**src/rtl/ldl_ram_rd_pkg.sv**
```systemverilog
// ldl_ram_rd_pkg
//   Shared types and constants for the RAM burst reader.
//   rd_state_e    : reader FSM states (IDLE / RUN / DRAIN)
//   RD_BUF_DEPTH  : output buffer depth; also the maximum number of reads
//                   that may be outstanding at once
//   buf_ptr_inc() : modulo-RD_BUF_DEPTH pointer increment
package ldl_ram_rd_pkg;

    typedef enum logic [1:0] {
        ST_IDLE  = 2'd0,
        ST_RUN   = 2'd1,
        ST_DRAIN = 2'd2
    } rd_state_e;

    localparam int RD_BUF_DEPTH = 3;
    localparam int RD_CNT_W     = 2;   // wide enough to hold 0..RD_BUF_DEPTH

    function automatic logic [1:0] buf_ptr_inc(input logic [1:0] p);
        return (p == 2'(RD_BUF_DEPTH - 1)) ? 2'd0 : p + 2'd1;
    endfunction

endpackage

```
**src/rtl/ldl_rd_skid_buf.sv**
```systemverilog
// ldl_rd_skid_buf
//   3-entry FIFO holding RAM read data (plus last tag) until the stream
//   consumer accepts it.
//   clk, rst  : clock, asynchronous active-high reset
//   flush     : empties the buffer (takes priority over a same-cycle write)
//   wr_en/wr_data : push
//   rd_en     : pop the head entry (ignored when empty)
//   rd_data   : head entry
//   count     : current occupancy, 0..RD_BUF_DEPTH
module ldl_rd_skid_buf
    import ldl_ram_rd_pkg::*;
#(
    parameter int W = 9
) (
    input  logic                clk,
    input  logic                rst,
    input  logic                flush,
    input  logic                wr_en,
    input  logic [W-1:0]        wr_data,
    input  logic                rd_en,
    output logic [W-1:0]        rd_data,
    output logic [RD_CNT_W-1:0] count
);

    logic [W-1:0]        mem_q [RD_BUF_DEPTH];
    logic [W-1:0]        mem_d [RD_BUF_DEPTH];
    logic [1:0]          wr_ptr_q, wr_ptr_d;
    logic [1:0]          rd_ptr_q, rd_ptr_d;
    logic [RD_CNT_W-1:0] count_q, count_d;
    logic                do_rd;

    assign do_rd   = rd_en && (count_q != '0);
    assign rd_data = mem_q[rd_ptr_q];
    assign count   = count_q;

    always_comb begin
        mem_d    = mem_q;
        wr_ptr_d = wr_ptr_q;
        rd_ptr_d = rd_ptr_q;
        count_d  = count_q;
        if (flush) begin
            wr_ptr_d = '0;
            rd_ptr_d = '0;
            count_d  = '0;
        end else begin
            if (wr_en) begin
                mem_d[wr_ptr_q] = wr_data;
                wr_ptr_d        = buf_ptr_inc(wr_ptr_q);
            end
            if (do_rd) begin
                rd_ptr_d = buf_ptr_inc(rd_ptr_q);
            end
            count_d = count_q + RD_CNT_W'(wr_en) - RD_CNT_W'(do_rd);
        end
    end

    always_ff @(posedge clk or posedge rst) begin
        if (rst) begin
            for (int i = 0; i < RD_BUF_DEPTH; i++) mem_q[i] <= '0;
            wr_ptr_q <= '0;
            rd_ptr_q <= '0;
            count_q  <= '0;
        end else begin
            mem_q    <= mem_d;
            wr_ptr_q <= wr_ptr_d;
            rd_ptr_q <= rd_ptr_d;
            count_q  <= count_d;
        end
    end

endmodule

```
**src/rtl/ldl_ram_burst_reader.sv**
```systemverilog
// ldl_ram_burst_reader
//   Reads one contiguous burst (wrapping at the top of memory) from a
//   1-cycle-latency RAM read port and presents it as a valid/ready stream.
//   clk, rst            : clock, asynchronous active-high reset
//   start/start_addr/len_m1 : burst command, sampled only in IDLE
//   busy, done          : burst in progress / one-cycle completion pulse
//   reb, addrb, doutb   : RAM read port
//   m_valid/m_ready/m_data/m_last : output stream
//   abort               : present only when LDL_RAM_RD_ABORT_EN is defined;
//                         cancels the current burst and flushes the buffer
module ldl_ram_burst_reader
    import ldl_ram_rd_pkg::*;
#(
    parameter int DWIDTH = 8,
    parameter int AWIDTH = 4
) (
    input  logic              clk,
    input  logic              rst,
    input  logic              start,
    input  logic [AWIDTH-1:0] start_addr,
    input  logic [AWIDTH-1:0] len_m1,
`ifdef LDL_RAM_RD_ABORT_EN
    input  logic              abort,
`endif
    output logic              busy,
    output logic              done,
    output logic              reb,
    output logic [AWIDTH-1:0] addrb,
    input  logic [DWIDTH-1:0] doutb,
    output logic              m_valid,
    input  logic              m_ready,
    output logic [DWIDTH-1:0] m_data,
    output logic              m_last
);

    rd_state_e           state_q, state_d;
    logic [AWIDTH-1:0]   addr_q, addr_d;
    logic [AWIDTH-1:0]   rem_q, rem_d;
    logic                infl_q, infl_d;           // read issued last cycle
    logic                infl_last_q, infl_last_d; // ... and it was the last one
    logic                done_q, done_d;
    logic [RD_CNT_W-1:0] buf_cnt;
    logic [DWIDTH:0]     buf_head;
    logic [2:0]          credit;
    logic                issue, pop, abort_w;

`ifdef LDL_RAM_RD_ABORT_EN
    assign abort_w = abort && (state_q != ST_IDLE);
`else
    assign abort_w = 1'b0;
`endif

    // Credit uses only registered state, keeping m_ready off the read path.
    assign credit = {1'b0, buf_cnt} + {2'b0, infl_q};
    assign issue  = (state_q == ST_RUN) && (credit < 3'(RD_BUF_DEPTH)) && !abort_w;
    assign pop    = m_valid && m_ready;

    assign busy    = (state_q != ST_IDLE);
    assign done    = done_q;
    assign reb     = issue;
    assign addrb   = addr_q;
    assign m_valid = (buf_cnt != '0);
    assign m_data  = m_valid ? buf_head[DWIDTH-1:0] : '0;
    assign m_last  = m_valid && buf_head[DWIDTH];

    always_comb begin
        state_d     = state_q;
        addr_d      = addr_q;
        rem_d       = rem_q;
        done_d      = 1'b0;
        infl_d      = issue;
        infl_last_d = issue && (rem_q == '0);
        case (state_q)
            ST_IDLE: begin
                if (start) begin
                    state_d = ST_RUN;
                    addr_d  = start_addr;
                    rem_d   = len_m1;
                end
            end
            ST_RUN: begin
                if (issue) begin
                    addr_d = addr_q + 1'b1;
                    rem_d  = rem_q - 1'b1;
                    if (rem_q == '0) state_d = ST_DRAIN;
                end
            end
            ST_DRAIN: begin
                // Leave on the edge that hands off the final word so the FSM
                // is already IDLE (and can take a new start) while done is high.
                if (!infl_q && ((buf_cnt == '0) || ((buf_cnt == RD_CNT_W'(1)) && pop))) begin
                    state_d = ST_IDLE;
                    done_d  = 1'b1;
                end
            end
            default: state_d = ST_IDLE;
        endcase
        if (abort_w) begin
            state_d     = ST_IDLE;
            infl_d      = 1'b0;
            infl_last_d = 1'b0;
            done_d      = 1'b1;
        end
    end

    always_ff @(posedge clk or posedge rst) begin
        if (rst) begin
            state_q     <= ST_IDLE;
            addr_q      <= '0;
            rem_q       <= '0;
            infl_q      <= 1'b0;
            infl_last_q <= 1'b0;
            done_q      <= 1'b0;
        end else begin
            state_q     <= state_d;
            addr_q      <= addr_d;
            rem_q       <= rem_d;
            infl_q      <= infl_d;
            infl_last_q <= infl_last_d;
            done_q      <= done_d;
        end
    end

    // An in-flight word arriving during abort is dropped by the flush.
    ldl_rd_skid_buf #(.W(DWIDTH + 1)) u_buf (
        .clk     (clk),
        .rst     (rst),
        .flush   (abort_w),
        .wr_en   (infl_q),
        .wr_data ({infl_last_q, doutb}),
        .rd_en   (pop),
        .rd_data (buf_head),
        .count   (buf_cnt)
    );

endmodule

```
**config.mk**
```make
export PLATFORM = ihp-sg13g2
export DESIGN_NAME = ldl_ram_burst_reader
export DESIGN_NICKNAME = d
export VERILOG_FILES = /design/src/rtl/ldl_ram_rd_pkg.sv /design/src/rtl/ldl_rd_skid_buf.sv /design/src/rtl/ldl_ram_burst_reader.sv
export SDC_FILE = /design/constraint.sdc
export NUM_CORES = 1
export LEC_CHECK = 0
export BUFFER_PORTS_ARGS = -buffer_cell sg13g2_buf_4
export CAP_MARGIN = 20
export CORE_AREA = 18 18 105 108
export DETAILED_ROUTE_END_ITERATION = 7
export DIE_AREA = 0 0 123 126
export GPL_ROUTABILITY_DRIVEN = 0
export PLACE_DENSITY = 0.9
export SLEW_MARGIN = 20
export SYNTH_ARGS = -nofsm -noshare
export SYNTH_HDL_FRONTEND = slang
export SYNTH_SLANG_ARGS = --single-unit
```
**constraint.sdc**
```tcl
create_clock -name clk -period 1.7 [get_ports clk]
set_input_delay 0.34 -clock clk [delete_from_list [all_inputs] [get_ports clk]]
set_output_delay 0.34 -clock clk [all_outputs]
set_load 0.01 [all_outputs]
```
**ihp-sg13g2_excerpts/config.mk**
```make
# Excerpt of ihp-sg13g2/config.mk
# The design's config.mk overrides what is set with ?=.
export DONT_USE_CELLS += \
sg13g2_lgcp_1 \
sg13g2_sighold \
sg13g2_slgcp_1 \
sg13g2_dfrbp_2
export IO_PLACER_V ?= Metal2
export IO_PLACER_H ?= Metal3
export CORE_MARGIN ?= 17.5
export PLACE_DENSITY ?= 0.65
export MIN_ROUTING_LAYER    ?= Metal2
export MAX_ROUTING_LAYER    ?= Metal5
```
**ihp-sg13g2_excerpts/tech.lef**
```lef
# Excerpt of ihp-sg13g2/lef/sg13g2_tech.lef
LAYER Metal1
  TYPE ROUTING ;
  DIRECTION HORIZONTAL ;
  PITCH 0.42 ;
  WIDTH 0.16 ;
END Metal1
LAYER Metal2
  TYPE ROUTING ;
  DIRECTION VERTICAL ;
  PITCH 0.48 ;
  WIDTH 0.20 ;
END Metal2
LAYER Metal3
  TYPE ROUTING ;
  DIRECTION HORIZONTAL ;
  PITCH 0.42 ;
  WIDTH 0.20 ;
END Metal3
LAYER Metal4
  TYPE ROUTING ;
  DIRECTION VERTICAL ;
  PITCH 0.48 ;
  WIDTH 0.20 ;
END Metal4
LAYER Metal5
  TYPE ROUTING ;
  DIRECTION HORIZONTAL ;
  PITCH 0.42 ;
  WIDTH 0.20 ;
END Metal5
# Excerpt of ihp-sg13g2/lef/sg13g2_stdcell.lef
SITE CoreSite
  CLASS CORE ;
  SIZE 0.48 BY 3.78 ;
END CoreSite
```
**ihp-sg13g2_excerpts/setRC.tcl**
```tcl
# Excerpt of ihp-sg13g2/setRC.tcl
# Resistance in kohm and capacitance in pF, per um of wire. Final timing uses extracted values instead.
set_layer_rc -layer Metal2 -resistance 2.53519E-03 -capacitance 1.69121E-04
set_layer_rc -layer Metal3 -resistance 1.54329E-03 -capacitance 1.82832E-04
set_layer_rc -layer Metal4 -resistance 6.31424E-04 -capacitance 1.66454E-04
set_layer_rc -layer Metal5 -resistance 6.84051E-04 -capacitance 8.57431E-05
set_wire_rc -signal -resistance 2.07259E-03 -capacitance 1.73072E-04
set_wire_rc -clock -resistance 2.48603E-03 -capacitance 1.44812E-04
```
**ihp-sg13g2_excerpts/cells.lib**
```liberty
/* Excerpt of the cell library that the flow read, with its values unchanged. Cells: for some kinds
   of gate, the type with the most instances after synthesis of run 1. It also covers part of the
   worst setup path after synthesis of run 1. Delay tables are given for some arcs of that path, cut
   to the rows and columns near its slews and loads. Where several tables fit an arc's edges, the
   slowest sets its delay; tables that set no delay on this path are left out. The other tables are
   samples, cut to their first index points. Everything else is left out. */
/* ihp-sg13g2/lib/sg13g2_stdcell_typ_1p20V_25C.lib */
library (sg13g2_stdcell_typ_1p20V_25C) {
  delay_model : table_lookup;
  capacitive_load_unit (1,pf);
  leakage_power_unit : "1pW";
  time_unit : "1ns";
  voltage_unit : "1V";
  nom_temperature : 25;
  nom_voltage : 1.2;
  operating_conditions (sg13g2_stdcell_typ_1p20V_25C) {
    process : 1;
    temperature : 25;
    voltage : 1.2;
  }
  power_lut_template (POWER_7x7ds1) {
    variable_1 : input_transition_time;
    variable_2 : total_output_net_capacitance;
  }
  lu_table_template (TIMING_DELAY_7x7ds1) {
    variable_1 : input_net_transition;
    variable_2 : total_output_net_capacitance;
  }
  power_lut_template (passive_POWER_7x1ds1) {
    variable_1 : input_transition_time;
  }
  cell (sg13g2_a22oi_1) {
    area : 10.8486;
    pin (Y) {
      direction : "output";
      function : "!((A1*A2)+(B1*B2))";
      timing () {
        related_pin : "B1";
        timing_sense : negative_unate;
        timing_type : combinational;
        when : "(A1 * !A2)";
        cell_rise (TIMING_DELAY_7x7ds1) {
          index_1 ("0.0186, 0.0966, 0.174");
          index_2 ("0.001, 0.0234, 0.039");
          values ( \
            "0.0570122, 0.189285, 0.279486", \
            "0.0875936, 0.225227, 0.315707", \
            "0.108453, 0.259634, 0.350844" \
          );
        }
      }
    }
    pin (A1) {
      direction : "input";
      capacitance : 0.00310361;
      rise_capacitance : 0.00308057;
      fall_capacitance : 0.00312665;
    }
    pin (A2) {
      direction : "input";
      capacitance : 0.00309569;
      rise_capacitance : 0.00314706;
      fall_capacitance : 0.00304433;
    }
    pin (B1) {
      direction : "input";
      capacitance : 0.00303787;
      rise_capacitance : 0.00317505;
      fall_capacitance : 0.0029007;
    }
    pin (B2) {
      direction : "input";
      capacitance : 0.00301539;
      rise_capacitance : 0.00307879;
      fall_capacitance : 0.002952;
    }
  }
  cell (sg13g2_buf_1) {
    area : 7.2576;
    pin (X) {
      direction : "output";
      function : "A";
      timing () {
        related_pin : "A";
        timing_sense : positive_unate;
        timing_type : combinational;
        cell_rise (TIMING_DELAY_7x7ds1) {
          index_1 ("0.0186, 0.0966");
          index_2 ("0.0234, 0.039, 0.0648, 0.108");
          values ( \
            "0.115315, 0.158891, 0.230819, 0.350969", \
            "0.149228, 0.192875, 0.26469, 0.385024" \
          );
        }
      }
    }
    pin (A) {
      direction : "input";
      capacitance : 0.00226339;
      rise_capacitance : 0.00229273;
      fall_capacitance : 0.00223405;
    }
  }
  cell (sg13g2_dfrbpq_1) {
    area : 48.9888;
    cell_leakage_power : 510.516;
    pin (Q) {
      direction : "output";
      function : "IQ";
      timing () {
        related_pin : "CLK";
        timing_sense : non_unate;
        timing_type : rising_edge;
        cell_rise (TIMING_DELAY_7x7ds1) {
          index_1 ("0.0186, 0.0966");
          index_2 ("0.001, 0.0234");
          values ( \
            "0.156312, 0.221556", \
            "0.193883, 0.259702" \
          );
        }
      }
    }
    pin (CLK) {
      direction : "input";
      capacitance : 0.00276968;
      rise_capacitance : 0.00296935;
      fall_capacitance : 0.00253673;
      internal_power () {
        rise_power (passive_POWER_7x1ds1) {
          index_1 ("0.0186, 0.0966, 0.174");
          values ( \
            "0.0110468, 0.0106605, 0.0106869" \
          );
        }
      }
    }
    pin (D) {
      direction : "input";
      capacitance : 0.00141962;
      rise_capacitance : 0.00140953;
      fall_capacitance : 0.00142972;
    }
    pin (RESET_B) {
      direction : "input";
      capacitance : 0.00508666;
      rise_capacitance : 0.00509659;
      fall_capacitance : 0.00507838;
    }
    ff (IQ,IQN) {
      clear : "RESET_B'";
      clocked_on : "CLK";
      next_state : "D";
    }
  }
  cell (sg13g2_mux2_1) {
    area : 18.144;
    cell_leakage_power : 246.339;
    pin (X) {
      direction : "output";
      function : "(!S*A0)+(S*A1)";
      timing () {
        related_pin : "S";
        timing_sense : negative_unate;
        timing_type : combinational;
        when : "(A0 * !A1)";
        cell_fall (TIMING_DELAY_7x7ds1) {
          index_1 ("0.0966, 0.174, 0.3294");
          index_2 ("0.001, 0.0234, 0.039");
          values ( \
            "0.171992, 0.237997, 0.274246", \
            "0.193266, 0.259153, 0.295551", \
            "0.223782, 0.289763, 0.326061" \
          );
        }
      }
      internal_power () {
        related_pin : "S";
        rise_power (POWER_7x7ds1) {
          index_1 ("0.0186, 0.0966");
          index_2 ("0.001, 0.0234");
          values ( \
            "0.00907677, 0.00945737", \
            "0.00898543, 0.00934673" \
          );
        }
      }
    }
    pin (A0) {
      direction : "input";
      capacitance : 0.00278055;
      rise_capacitance : 0.00282301;
      fall_capacitance : 0.00273808;
    }
    pin (A1) {
      direction : "input";
      capacitance : 0.00288461;
      rise_capacitance : 0.0029269;
      fall_capacitance : 0.00284232;
    }
    pin (S) {
      direction : "input";
      capacitance : 0.00505031;
      rise_capacitance : 0.00509659;
      fall_capacitance : 0.00500403;
    }
  }
  cell (sg13g2_nor2_1) {
    area : 7.2576;
    cell_leakage_power : 82.9235;
    pin (Y) {
      direction : "output";
      function : "!(A+B)";
      timing () {
        related_pin : "B";
        timing_sense : negative_unate;
        timing_type : combinational;
        cell_fall (TIMING_DELAY_7x7ds1) {
          index_1 ("0.0186, 0.0966, 0.174");
          index_2 ("0.001, 0.0234");
          values ( \
            "0.0219387, 0.0737406", \
            "0.0431965, 0.119781", \
            "0.0545436, 0.154157" \
          );
        }
      }
    }
    pin (A) {
      direction : "input";
      capacitance : 0.00304068;
      rise_capacitance : 0.00301218;
      fall_capacitance : 0.00306918;
    }
    pin (B) {
      direction : "input";
      capacitance : 0.00291906;
      rise_capacitance : 0.00299277;
      fall_capacitance : 0.00284534;
    }
  }
}
```
### Cells and area after synthesis of run 1, for the excerpt's cell types

Cells by type:

| cell type | count | total area (µm²) |
|---|---|---|
| dfrbpq_1 | 46 | 2253.5 |
| mux2_1 | 36 | 653.2 |
| nor2_1 | 17 | 123.4 |
| a22oi_1 | 11 | 119.3 |
| buf_1 | 5 | 36.3 |
| types not in the excerpt (25) | 88 | 914.5 |
| all cells | 203 | 4100.1 |

### Slew, load and delay along the worst setup path after synthesis of run 1

OpenSTA, ideal clock, no wires.

| launch | value |
|---|---|
| path type | reg2out |
| launch clock arrival | 0.0000 ns |

Arcs:

| cell type | arc | transitions | slew at the input (ns) | fanout | load capacitance (pF) | cell delay (ns) | arrival at the output (ns) |
|---|---|---|---|---|---|---|---|
| dfrbpq_1 | CLK to Q | rise to rise | 0.0000 | 4 | 0.0176 | 0.1956 | 0.1956 |
| buf_1 | A to X | rise to rise | 0.0808 | 10 | 0.0452 | 0.2031 | 0.3987 |
| mux2_1 | S to X | rise to fall | 0.1915 | 1 | 0.0029 | 0.2023 | 0.6010 |
| a22oi_1 | B1 to Y | fall to rise | 0.0351 | 1 | 0.0030 | 0.0754 | 0.6763 |
| nor2_1 | B to Y | rise to fall | 0.0699 | 1 | 0.0100 | 0.0633 | 0.7396 |

| at the end point | value |
|---|---|
| arrival | 0.7396 ns |
| data required time | 1.3600 ns |
| setup slack | 0.6204 ns |

==> summary by stage, run 1 <==
Die
Measured along the x axis, the die boundary spans 123 um. The standard-cell row count is 23. The die outline area is 15500 um2. The height of the die is 126 um. During I/O placement, the number of pins put on the boundary was 37. The core box area is 7510 um2. The initial core utilization is 54.6%. Tap insertion was completed with 0 tapcells.

Placed design
Detailed placement finished with a half-perimeter wire length of 5060 um. Once placement completed, the tool counted placed cells totaling 248. OpenSTA, run right after detailed placement, puts the worst setup slack at 0.332 ns. Port buffering added 36 buffers.

Final layout
The utilization after layout is 63.0%. Compared with the post-synthesis result, the final layout area differs by 15.4%. The number of diodes added for antenna fixing is 0. The count of non-filler cells in the finished layout is 259. The final-stage net count is 279.

In the final layout, the share of cells above drive strength 1 is 20.8%.

Route
The number of violations reported at the end of detailed-routing iteration 0 is 82. For this run, design rule violations remaining after detail routing come to 0. The detailed router placed ~1600 vias in this run. The final antenna-violating net count is 0. For this block, the routed nets add up to between 6000 and 7000 um of wire.

The vias per cell is roughly 6.3. Dividing the detail-routed wire length by the instance count gives roughly 25 um. The number of optimization iterations in the first detailed-route pass is 4.

Synthesis
Counting flops and latches in the post-synthesis netlist gives 46. Among all flip-flop cells after synthesis, the most frequent one is sg13g2_dfrbpq_1. Synthesis instantiated 30 different standard cells from the library. The average cell area after synthesis is 20.2 um2.

The cell area that synthesis handed to floorplanning was between 4000 and 5000 um2. The number of warnings reported in the yosys synthesis log is 1. Counting every instance in the synthesized netlist gives 203. The number of nets produced by synthesis is between 200 and 250. The post-synthesis sequential area ratio is between 50% and 60%.

STA
The worst slew slack as a fraction of its limit is 84.3%. The fmax is 647 MHz. The portion of the clock cycle consumed by the worst path in the final layout is 90.9%. The number of endpoints with negative hold slack in the final report is 0. The total negative slack is 0 ns. The final hold slack is 0.307 ns. For the pin with the worst max-slew slack, the measured transition is 0.393 ns. The final count of negative-setup-slack endpoints is 0.

The number of max-fanout violations in the final report was 0. The total count of max-transition violations in the final report is 0. For the finished layout, the period the worst path requires is between 1.5 and 2 ns.

Across the routed clock network, the largest skew measured is 0.00550 ns. Setup repair after global routing left no endpoint under its margin. The final critical-path setup slack is 0.155 ns.

CTS
The hold buffer count at cts is 0. The clock-pin slew of the registers on the worst-case setup and hold paths is 0.05 ns. In this run the deepest clock path goes through 2 buffers.

The H-tree generated during clock tree synthesis spans 3 levels. Post-CTS repair changed the size of 0 cells. For this design, the sink count on the clock tree is 46. TritonCTS created 9 clock buffers. The clock latency reported for the late side of the worst-skew pair is 0.23 ns. Once the clock tree was built, the setup fixing pass inserted 0 buffers.

TritonCTS built the clock tree. The tree is rooted in a sg13g2_buf_4.

Global route
The global routing usage on Metal4 is 0%. The via count of the first global-routing pass is 1722. Metal2 is the most crowded layer.

Global routing finished with a remaining overflow of 0. Entering global routing, the biggest net connects 9 pins. The first global-routing pass estimated roughly 11000 um of wire. The Metal2 capacity usage during global routing is between 10% and 20%.

The Metal3 usage is about a tenth. The initial antenna violation count is 0. Across every metal layer, demand over resource in global routing totals 6.13%.

Setup path
The slack of the worst reg-to-reg path is 0.39 ns. The kind of start point of the critical path is a register. The worst setup path is captured at an output pin. The required time of the critical path is ~1.4 ns. The critical path is of the reg -> out type. The worst endpoint data arrival time is 1.20 ns.

The largest fanout on the critical path is 8.

Pwr
The worst-case IR drop observed on VDD is 0.00734 V. The switching power of the nets is 1.17 mW. In this run, the clock network consumes a little under a tenth of the power. The ratio of total power to cell area is 937 nW/um2. For this design the static power due to leakage is 206 nW.

The cell-internal power is 3.27 mW. The portion of total power attributed to combinational logic is a little over a third. Per report_power, the sequential group accounts for around 54% of the total. Of the total power, the share spent switching nets is between 20% and 30%.

Outcome
The flow ran to the end, and the final reports show no timing, DRC or antenna violations.

Hold path
The min-delay analysis places its worst path in the category reg -> reg.

Job
Across the run, the number of max-cap violations was 0.
-- path summary, 6_finish.rpt --
path | start | end | depth (start not counted)
worst max-delay path | u_buf.rd_ptr_q[0]$_DFFE_PP0P_ | m_data[4] | 5
worst min-delay path | u_buf.rd_ptr_q[1]$_DFFE_PP0P_ | u_buf.rd_ptr_q[1]$_DFFE_PP0P_ | 2
worst max register to register | state_q[0]$_DFFE_PP0P_ | addrb[1]$_DFFE_PP0P_ | 5
worst min register to register | u_buf.rd_ptr_q[1]$_DFFE_PP0P_ | u_buf.rd_ptr_q[1]$_DFFE_PP0P_ | 2
max in group asynchronous | rst | u_buf.mem_q[26]$_DFFE_PP0P_ | 4
min in group asynchronous | rst | addrb[0]$_DFFE_PP0P_ | 2
-- placed cells by master, fill, tap and decap left out --
cell and n:
sg13g2_dfrbpq_1 46, sg13g2_buf_4 45, sg13g2_mux2_1 36, sg13g2_buf_1 18, sg13g2_nor2_1 17, sg13g2_inv_1 12
sg13g2_a22oi_1 11, sg13g2_o21ai_1 9, sg13g2_nand3_1 8, sg13g2_a21oi_1 7, sg13g2_nand2b_1 7, sg13g2_nand2_1 6
sg13g2_nor3_1 6, sg13g2_nor2b_1 5, sg13g2_and2_1 4, sg13g2_a21oi_2 4, sg13g2_or2_1 3, sg13g2_nand4_1 3
sg13g2_and3_1 2, sg13g2_buf_2 2, sg13g2_nand3b_1 1, sg13g2_nor2_2 1, sg13g2_xnor2_1 1, sg13g2_nor4_1 1
sg13g2_a221oi_1 1, sg13g2_nand2_2 1, sg13g2_nor4_2 1, sg13g2_a21o_1 1
-- area by class of cell --
| class | instances | area, um2 |
|---|---|---|
| clock inverter | 2 | 10.9 |
| fill | 373 | 2780 |
| inverter | 10 | 54.4 |
| multi-input combinational | 136 | 1610 |
| sequential | 46 | 2250 |
| timing repair buffer | 56 | 671 |
| clock buffer | 9 | 131 |
-- routing by layer --
| metal | wire length (um) | part of all wire (%) | vias to the layer above |
|---|---|---|---|
| Metal5 | 0 | 0 | - |
| Metal4 | 83 | 1.3 | 0 |
| Metal3 | 2830 | 44 | 18 |
| Metal2 | 3470 | 54 | 755 |
| Metal1 | - | - | 863 |
-- Yosys cell counts, types with 3 or more instances --
| cell type | number | share of area (%) |
|---|---|---|
| sg13g2_dfrbpq_1 | 46 | 55 |
| sg13g2_mux2_1 | 36 | 16 |
| sg13g2_nor2_1 | 17 | 3.0 |
| sg13g2_a22oi_1 | 11 | 2.9 |
| sg13g2_inv_1 | 10 | 1.3 |
| sg13g2_o21ai_1 | 9 | 2.0 |
| sg13g2_nand3_1 | 8 | 1.8 |
| sg13g2_a21oi_1 | 7 | 1.5 |
| sg13g2_nand2b_1 | 7 | 1.5 |
| sg13g2_nand2_1 | 6 | 1.1 |
| sg13g2_nor3_1 | 6 | 1.3 |
| sg13g2_buf_1 | 5 | 0.89 |
| sg13g2_nor2b_1 | 5 | 1.1 |
| sg13g2_a21oi_2 | 4 | 1.4 |
| sg13g2_and2_1 | 4 | 0.89 |
| sg13g2_nand4_1 | 3 | 0.80 |
| sg13g2_or2_1 | 3 | 0.66 |
-- sequential cells by signal, indices dropped and copies added, names as in the netlist --
name / count
u_buf.count: 2
rem_q: 4
state_q: 2
u_buf.wr_ptr_q: 2
u_buf.rd_ptr_q: 2
infl_last_q: 1
done: 1
infl_q: 1
u_buf.mem_q: 27
addrb: 4
-- power by group through the flow --
| stage | registers (mW) | clock network [mW] | logic [mW] |
|---|---|---|---|
| finish | 2.40 | 0.419 | 1.62 |
| CTS | 2.40 | 0.433 | 1.63 |
| detailed placement | 2.42 | 0 | 1.62 |
| global placement | 2.40 | 0 | 1.58 |
| floorplan | 2.34 | 0 | 1.26 |
| global route | 2.45 | 0.471 | 1.78 |
-- cell families after synthesis --
kind of cell           Yosys count  synth area share, %
AND/OR/NAND/NOR                 66                 14.4
flip-flops                      46                 55.0
multiplexers                    36                 15.9
AO/OA/AOI/OAI                   33                 8.53
buffers and inverters           21                 5.80
XOR/XNOR                         1                0.354
-- through the flow --
| stage | cell area [um2] | power [mW] |
|---|---|---|
| CTS | 4730 | 4.47 |
| global route | 4730 | 4.69 |
| finish | 4730 | 4.43 |
| floorplan | 4100 | 3.60 |
| global placement | 4590 | 3.99 |
| detailed placement | 4590 | 4.04 |
-- critical path: stages, from the launching register on --
cell             delay [ns]
sg13g2_dfrbpq_1        0.32
sg13g2_buf_1           0.22
sg13g2_mux2_1          0.19
sg13g2_a22oi_1         0.09
sg13g2_nor2_1          0.06
sg13g2_buf_4           0.09
Power figures use the tool's default switching activity.
==> run 2: changes to the inputs <==
--- a/config.mk
+++ b/config.mk
@@ -7,11 +7,12 @@
 export LEC_CHECK = 0
 export BUFFER_PORTS_ARGS = -buffer_cell sg13g2_buf_4
 export CAP_MARGIN = 20
-export CORE_AREA = 18 18 105 108
+export CORE_AREA = 18 18 102 105
 export DETAILED_ROUTE_END_ITERATION = 7
-export DIE_AREA = 0 0 123 126
+export DIE_AREA = 0 0 120 123
 export GPL_ROUTABILITY_DRIVEN = 0
-export PLACE_DENSITY = 0.9
+export PLACE_DENSITY = 0.95
+export REMOVE_ABC_BUFFERS = 1
 export SLEW_MARGIN = 20
 export SYNTH_ARGS = -nofsm -noshare
 export SYNTH_HDL_FRONTEND = slang
==> constraint.sdc (replaced) <==
create_clock -name clk -period 1.9 [get_ports clk]
set_input_delay 0.38 -clock clk [delete_from_list [all_inputs] [get_ports clk]]
set_output_delay 0.38 -clock clk [all_outputs]
set_load 0.01 [all_outputs]
==> run 2 against run 1 <==
Compared with the run above:
- combinational power down 10%
- critical path depth unchanged
- global-route usage up 0.10 points
- design area down 0.23%
- largest cell class unchanged
- sequential power down 10%
- count of clock-buffer cells in the layout unchanged
- power down 11%
==> summary by stage, run 2 (synthesis results as in run 1) <==
STA
For the pin with the worst max-slew slack, the measured transition is 0.456 ns. Across all setup checks in the final design, the least slack found is 0.333 ns. The worst slew slack as a fraction of its limit is 81.8%. The number of max-fanout violations in the final report is 0.

Timing would allow up to 638 MHz. The final critical path takes up 82.5% of the cycle. The total count of max-transition violations in the final report is 0.

After routing, the total negative slack on setup checks comes to 0 ns. The final hold slack is between 0.3 and 0.4 ns. The number of endpoints with negative hold slack in the final report came to 0.

The post-layout minimum cycle time is about 1.6 ns. Setup violations remaining at the end of the flow were counted as 0. Clock skew on the completed layout was measured at between 0.004 and 0.005 ns. Setup repair after global routing left no endpoint under its margin.

Hold path
The worst min-delay path category is reg -> reg.

Setup path
In this design, the stage delay of the slowest critical-path cell is 0.32 ns. The slowest stage of the critical path belongs to the cell sg13g2_dfrbpq_1. The worst setup path is of the reg -> out kind. The worst setup path is captured at an output pin. The number of buffers and inverters on the critical path is 2. Broken down by cell family, the worst path's largest delay share belongs to flip-flops. Of all nets on the critical path, the largest fanout is 8. Data on the critical path arrives at its endpoint at 1.19 ns. Data on the critical path is required at its endpoint by between 1.5 and 2 ns. The worst setup path is launched from a register.

The signal on the critical path passes through buf_1, mux2_1, a22oi_1, nor2_1, buf_4.

Die
The initial core utilization is 59.0%. The standard-cell row count is 22. The core region is 6950 um2. The height of the die is 123 um. The flow inserted 0 tap cells. The die is approximately 120 um wide. The number of I/O pins is 37. The die outline area is approximately 15000 um2.

Final layout
Of the cells placed in the final design, the portion with a size suffix greater than 1 is 20.2%. The count of cells in the finished layout, fillers not included, comes to 258. After the last flow step, the layout net total stands at 278. Leaving out fill and tap cells, the most frequent cell in the layout is sg13g2_dfrbpq_1.

The number of diodes added for antenna fixing is 0. The register with the most flip-flops in the final layout is u_buf.mem_q. The utilization after layout is 67.9%. The library cells used most frequently in the layout, excluding fill and tap cells, are sg13g2_dfrbpq_1, sg13g2_buf_4, sg13g2_mux2_1, sg13g2_buf_1, sg13g2_nor2_1. The number of flip-flops in the largest register is 27. The area overhead of the layout relative to synthesis is 15.1%. Fill cells in the final layout number 335. The finished cells cover 4720 um2.

Route
The first detailed-routing pass ran for 4 iterations. The final antenna-violating net count is 0. For this block, the via count after detailed routing is 1607.

The number of violations reported at the end of detailed-routing iteration 0 is 65. Dividing the detail-routed wire length by the instance count gives around 25 um. After detailed routing, the number of vias per cell comes to 6.23.

In the routed design, unresolved DRC markers number 0. The total wire length after detailed routing is 6410 um.

Placed design
The count of port buffers added during placement is 36. The estimated wirelength of the detail-placed design is between 5000 and 6000 um. The placed instance area is 4580 um2. The number of cells in the design after placement is approximately 250.

OpenSTA, run right after detailed placement, puts the worst setup slack at 0.417 ns.

CTS
The clock passes through at most 2 buffers. At the later pin of the worst-skew pair, clock insertion delay measures 0.22 ns. The number of buffers inserted by post-CTS setup repair is 0. The number of gates resized after CTS was 0.

In this run, CTS created clock tree buffers numbering 9. The clock tree from TritonCTS is done. The hold buffer count at cts is 0.

The CTS root buffer is sg13g2_buf_4. The count of clock tree sinks is 46. The H-tree was split into 3 levels. Clock-pin slew was measured on the worst setup and hold paths at 0.04 ns.

Global route
The via count of the first global-routing pass is 1632. Global routing used 6.23% of the available tracks across all layers. Entering global routing, the biggest net connects 9 pins.

The first global-routing pass estimated 10400 um of wire. The global route total overflow is 0. The initial antenna violation count came to 0.

Pwr
The maximum vdd ir drop is 0.00500 V. The overall power is about 4.0 mW. The ratio of total power to cell area is 840 nW/um2. The analysis attributes to cell leakage a power of 168 nW.

Outcome
The run finished with clean final reports.

Job
The tool flagged a number of max-cap violations equal to 0.
[run 2: cell types whose count changed in the layout (fill, tap and decap cells not counted), sizes merged]
cell,change
buf,-1
[run 2: routing by layer]
layer / track usage [%] / wire, um / vias to the layer above
Metal3: 9.56 / 2790 / 22
Metal2: 16.0 / 3520 / 722
Metal1: - / - / 861
Metal4: 0 / 101 / 2
Metal5: 0 / 2 / -
[run 2: worst paths after layout]
| path | from | slack [ns] | cells past startpoint | to |
|---|---|---|---|---|
| min | rem_q[3]$_DFFE_PP0P_ | 0.31 | 2 | rem_q[3]$_DFFE_PP0P_ |
| min in group asynchronous | rst | 0.42 | 2 | u_buf.mem_q[18]$_DFFE_PP0P_ |
| max reg2reg | state_q[0]$_DFFE_PP0P_ | 0.48 | 5 | addrb[1]$_DFFE_PP0P_ |
| max | u_buf.rd_ptr_q[0]$_DFFE_PP0P_ | 0.33 | 5 | m_data[2] |
| min reg2reg | rem_q[3]$_DFFE_PP0P_ | 0.31 | 2 | rem_q[3]$_DFFE_PP0P_ |
| max in group asynchronous | rst | 0.95 | 4 | u_buf.mem_q[25]$_DFFE_PP0P_ |
[run 2: layout make-up]
class | count | area, um2 | share of cell area, %
clock inverters | 2 | 10.9 | 0.231
repair buffers | 55 | 660 | 14.0
multi-input cells | 136 | 1610 | 34.1
clock buffers | 9 | 131 | 2.77
flip-flops and latches | 46 | 2250 | 47.8
inverters | 10 | 54.4 | 1.15
[run 2: worst register-to-register path, stage delays in order, from the launching register on]
cell and delay (ns):
sg13g2_dfrbpq_1 0.29, sg13g2_inv_1 0.12, sg13g2_a221oi_1 0.42, sg13g2_buf_1 0.27
sg13g2_nand2b_1 0.12, sg13g2_nand3_1 0.07
[run 2: power breakdown]
group | internal (mW) | total [mW] | switching [mW]
Clock | 0.177 | 0.371 | 0.194
Combinational | 0.814 | 1.45 | 0.631
Sequential | 1.93 | 2.15 | 0.222
==> run 3: changes to the inputs <==
--- a/config.mk
+++ b/config.mk
@@ -7,11 +7,11 @@
 export LEC_CHECK = 0
 export BUFFER_PORTS_ARGS = -buffer_cell sg13g2_buf_4
 export CAP_MARGIN = 20
-export CORE_AREA = 18 18 102 105
+export CORE_AREA = 18 18 105 108
 export DETAILED_ROUTE_END_ITERATION = 7
-export DIE_AREA = 0 0 120 123
+export DIE_AREA = 0 0 123 126
 export GPL_ROUTABILITY_DRIVEN = 0
-export PLACE_DENSITY = 0.95
+export PLACE_DENSITY = 0.9
 export REMOVE_ABC_BUFFERS = 1
 export SLEW_MARGIN = 20
 export SYNTH_ARGS = -nofsm -noshare
==> constraint.sdc (replaced) <==
create_clock -name clk -period 1.5 [get_ports clk]
set_input_delay 0.3 -clock clk [delete_from_list [all_inputs] [get_ports clk]]
set_output_delay 0.3 -clock clk [all_outputs]
set_load 0.01 [all_outputs]
==> run 3 against run 2 <==
Compared with the run above:
- worst setup slack worse by 0.21 ns
- clock power is 28% higher
- core utilization is 4.0 points lower
- count of clock-buffer cells in the layout stayed put
- routed wire length is 6.9% higher
- final cell count is 2.3% higher
- power is 28% higher
- register-to-register slack worse by 0.27 ns
- largest cell class unchanged
- sequential share of layout area is 0.83 points lower
- via count is 4.9% higher
- critical endpoint is now m_data[1]
==> summary by stage, run 3 (synthesis results as in run 1) <==
Die
The well-tap cell count is 0. Measured along the x axis, the die boundary spans 123 um. The number of I/O pins is 37. The core box area is 7510 um2. Row generation in the floorplan step produced 23 rows.

The height of the die is 126 um. The initial core utilization is a little over half. The die covers 15500 um2.

STA
Subtracting the final worst setup slack from the clock period gives roughly 1.4 ns. Based on the critical path, the design can be clocked at up to 729 MHz. At the pin with the least slew margin, the transition time is 0.407 ns. The number of endpoints with negative hold slack in the final report is 0. The total negative slack is 0 ns. The number of max-fanout violations in the final report is 0. The clock arrives with 0.00372 ns of skew. In the post-route analysis, the smallest setup slack over all paths is 0.127 ns.

Setup repair after global routing left no endpoint under its margin. The total count of max-transition violations in the final report was 0. Setup violations remaining at the end of the flow were counted as 0. Measured against its own limit, the worst slew margin works out to 83.8%.

The final hold slack is approximately 0.27 ns. Dividing the final minimum period by the clock period gives 91.5%.

Pwr
In this run switching power makes up 26.6% of total power. The clock network fraction of total power is a little under a tenth. Sequential cells burn 53.5% of the power. Dividing total power by cell area gives a power density of 1060 nW/um2. In this run the static leakage power is about 200 nW. The portion of total power attributed to combinational logic is 37.2%. Internal power comes to 3.74 mW. The switching power of the nets is 1.35 mW. The maximum vdd ir drop is 0.00769 V. The overall power is 5.09 mW.

Final layout
Once layout is complete, the cells apart from fillers number 264. More flip-flops sit in one register than any other, and that register is u_buf.mem_q. The final cell area excluding filler cells is 4810 um2.

Leaving out fill and tap cells, the most frequent cell in the layout is sg13g2_buf_4. The final-stage net count is 284. The number of flip-flops in the largest register is 27. The share of post-route cells with drive strength above 1 is 23.5%. In the layout the commonest cells are sg13g2_buf_4, sg13g2_dfrbpq_1, sg13g2_mux2_1, sg13g2_nor2_1, sg13g2_buf_1.

The repair_antennas step left the layout with diodes totalling 0. The number of filler cells placed in the layout is roughly 370. The area overhead of the layout relative to synthesis is 17.2%. Measured on the finished design, the core utilization comes to 64.0%.

Placed design
The placed instance area is 4640 um2. The estimated wirelength of the detail-placed design is 5370 um. The pre-CTS setup slack is 0.200 ns.

In this run, placement finished with an instance count of 250. The count of port buffers added during placement is 36.

Outcome
The flow ran to the end, and the final reports show no timing, DRC or antenna violations.

Global route
Entering global routing, the biggest net connects 9 pins. Across every metal layer, demand over resource in global routing totals between 6 and 7%. The wire length of the first global-routing pass is roughly 11000 um.

The via count of the first global-routing pass was 1784. The initial antenna violation count is 0. For this run the aggregate overflow at the end of global routing stands at 0.

Setup path
The slowest stage of the critical path belongs to the cell sg13g2_dfrbpq_2. The critical path goes through buf_2, mux2_1, a22oi_1, nor2_1, buf_4. In this run the worst path has a maximum fanout of 7. The maximum cell stage delay along the critical path is between 0.2 and 0.3 ns. The worst endpoint data arrival time is roughly 1.1 ns.

The critical path endpoint category is an output pin. The kind of critical path is reg -> out. The required time of the critical path is 1.20 ns. The kind of start point of the critical path is a register.

Route
The final antenna-violating net count is 0. The routed layout has between 1500 and 2000 vias. The number of optimization iterations in the first detailed-route pass is 4. After the first detailed-routing iteration, the DRC count stood at approximately 120. Dividing the detail-routed wire length by the instance count gives 25.9 um. The vias per cell is around 6.4. In the routed design, unresolved DRC markers number 0. The total wire length after detailed routing is 6850 um.

CTS
The clock latency reported for the late side of the worst-skew pair is 0.23 ns. The CTS root buffer is sg13g2_buf_4. For this design, the sink count on the clock tree is 46. The deepest level of the CTS H-tree is 3. The number of clock buffers added by TritonCTS is 9. The maximum clock insertion buffer count is 2. TritonCTS built the clock tree. The clock-pin slew of the registers on the worst-case setup and hold paths is 0.04 ns.

Hold path
In this run the worst hold path is classified as in -> reg.

Job
Max-cap violations in this run came to 0.
run 3: metal layers:
| metal | vias up | GRT usage [%] | wire length, um |
|---|---|---|---|
| Metal5 | - | 0 | 0 |
| Metal1 | 875 | - | - |
| Metal3 | 28 | 9.72 | 3000 |
| Metal2 | 782 | 17.3 | 3740 |
| Metal4 | 0 | 0 | 109 |
run 3: critical path, delay by kind of cell, from the launching register on:
family / cells / cell delay (ns)
buf+inv: 2 / 0.26
mux: 1 / 0.19
simple gates: 1 / 0.05
compound gates: 1 / 0.09
flops: 1 / 0.26
run 3: power by group through the flow:
stage	sequential (mW)	combinational [mW]	clock, mW
2_1_floorplan	2.69	1.18	0
5_1_grt	2.78	2.08	0.540
4_1_cts	2.72	1.89	0.489
3_3_place_gp	2.72	1.82	0
3_5_place_dp	2.75	1.88	0
6_report	2.72	1.90	0.474
run 3: what timing repair did:
item / 4_1_cts / 5_1_grt
setup endpoints to repair: 0 / 7
resized for setup: 0 / 2
hold buffers: 0 / 0
setup buffers: 0 / 3
run 3: worst paths after layout:
kind,to,start,cells after the start,slack (ns)
max in group asynchronous,u_buf.count[1]$_DFF_PP0_,rst,4,0.78
hold reg to reg,u_buf.rd_ptr_q[1]$_DFFE_PP0P_,u_buf.rd_ptr_q[1]$_DFFE_PP0P_,2,0.31
setup reg to reg,addrb[1]$_DFFE_PP0P_,state_q[0]$_DFFE_PP0P_,5,0.21
min in group asynchronous,addrb[2]$_DFFE_PP0P_,rst,2,0.35
setup / recovery,m_data[1],u_buf.rd_ptr_q[0]$_DFFE_PP0P_,5,0.13
hold / removal,u_buf.mem_q[3]$_DFFE_PP0P_,doutb[3],2,0.27
run 3: final cells by class:
class                   instances  area, um2  share of cell area [%]
flip-flops and latches         46       2260                    46.9
inverters                      10       54.4                    1.13
repair buffers                 61        746                    15.5
multi-input cells             136       1610                    33.5
clock buffers                   9        131                    2.72
clock inverters                 2       10.9                   0.227
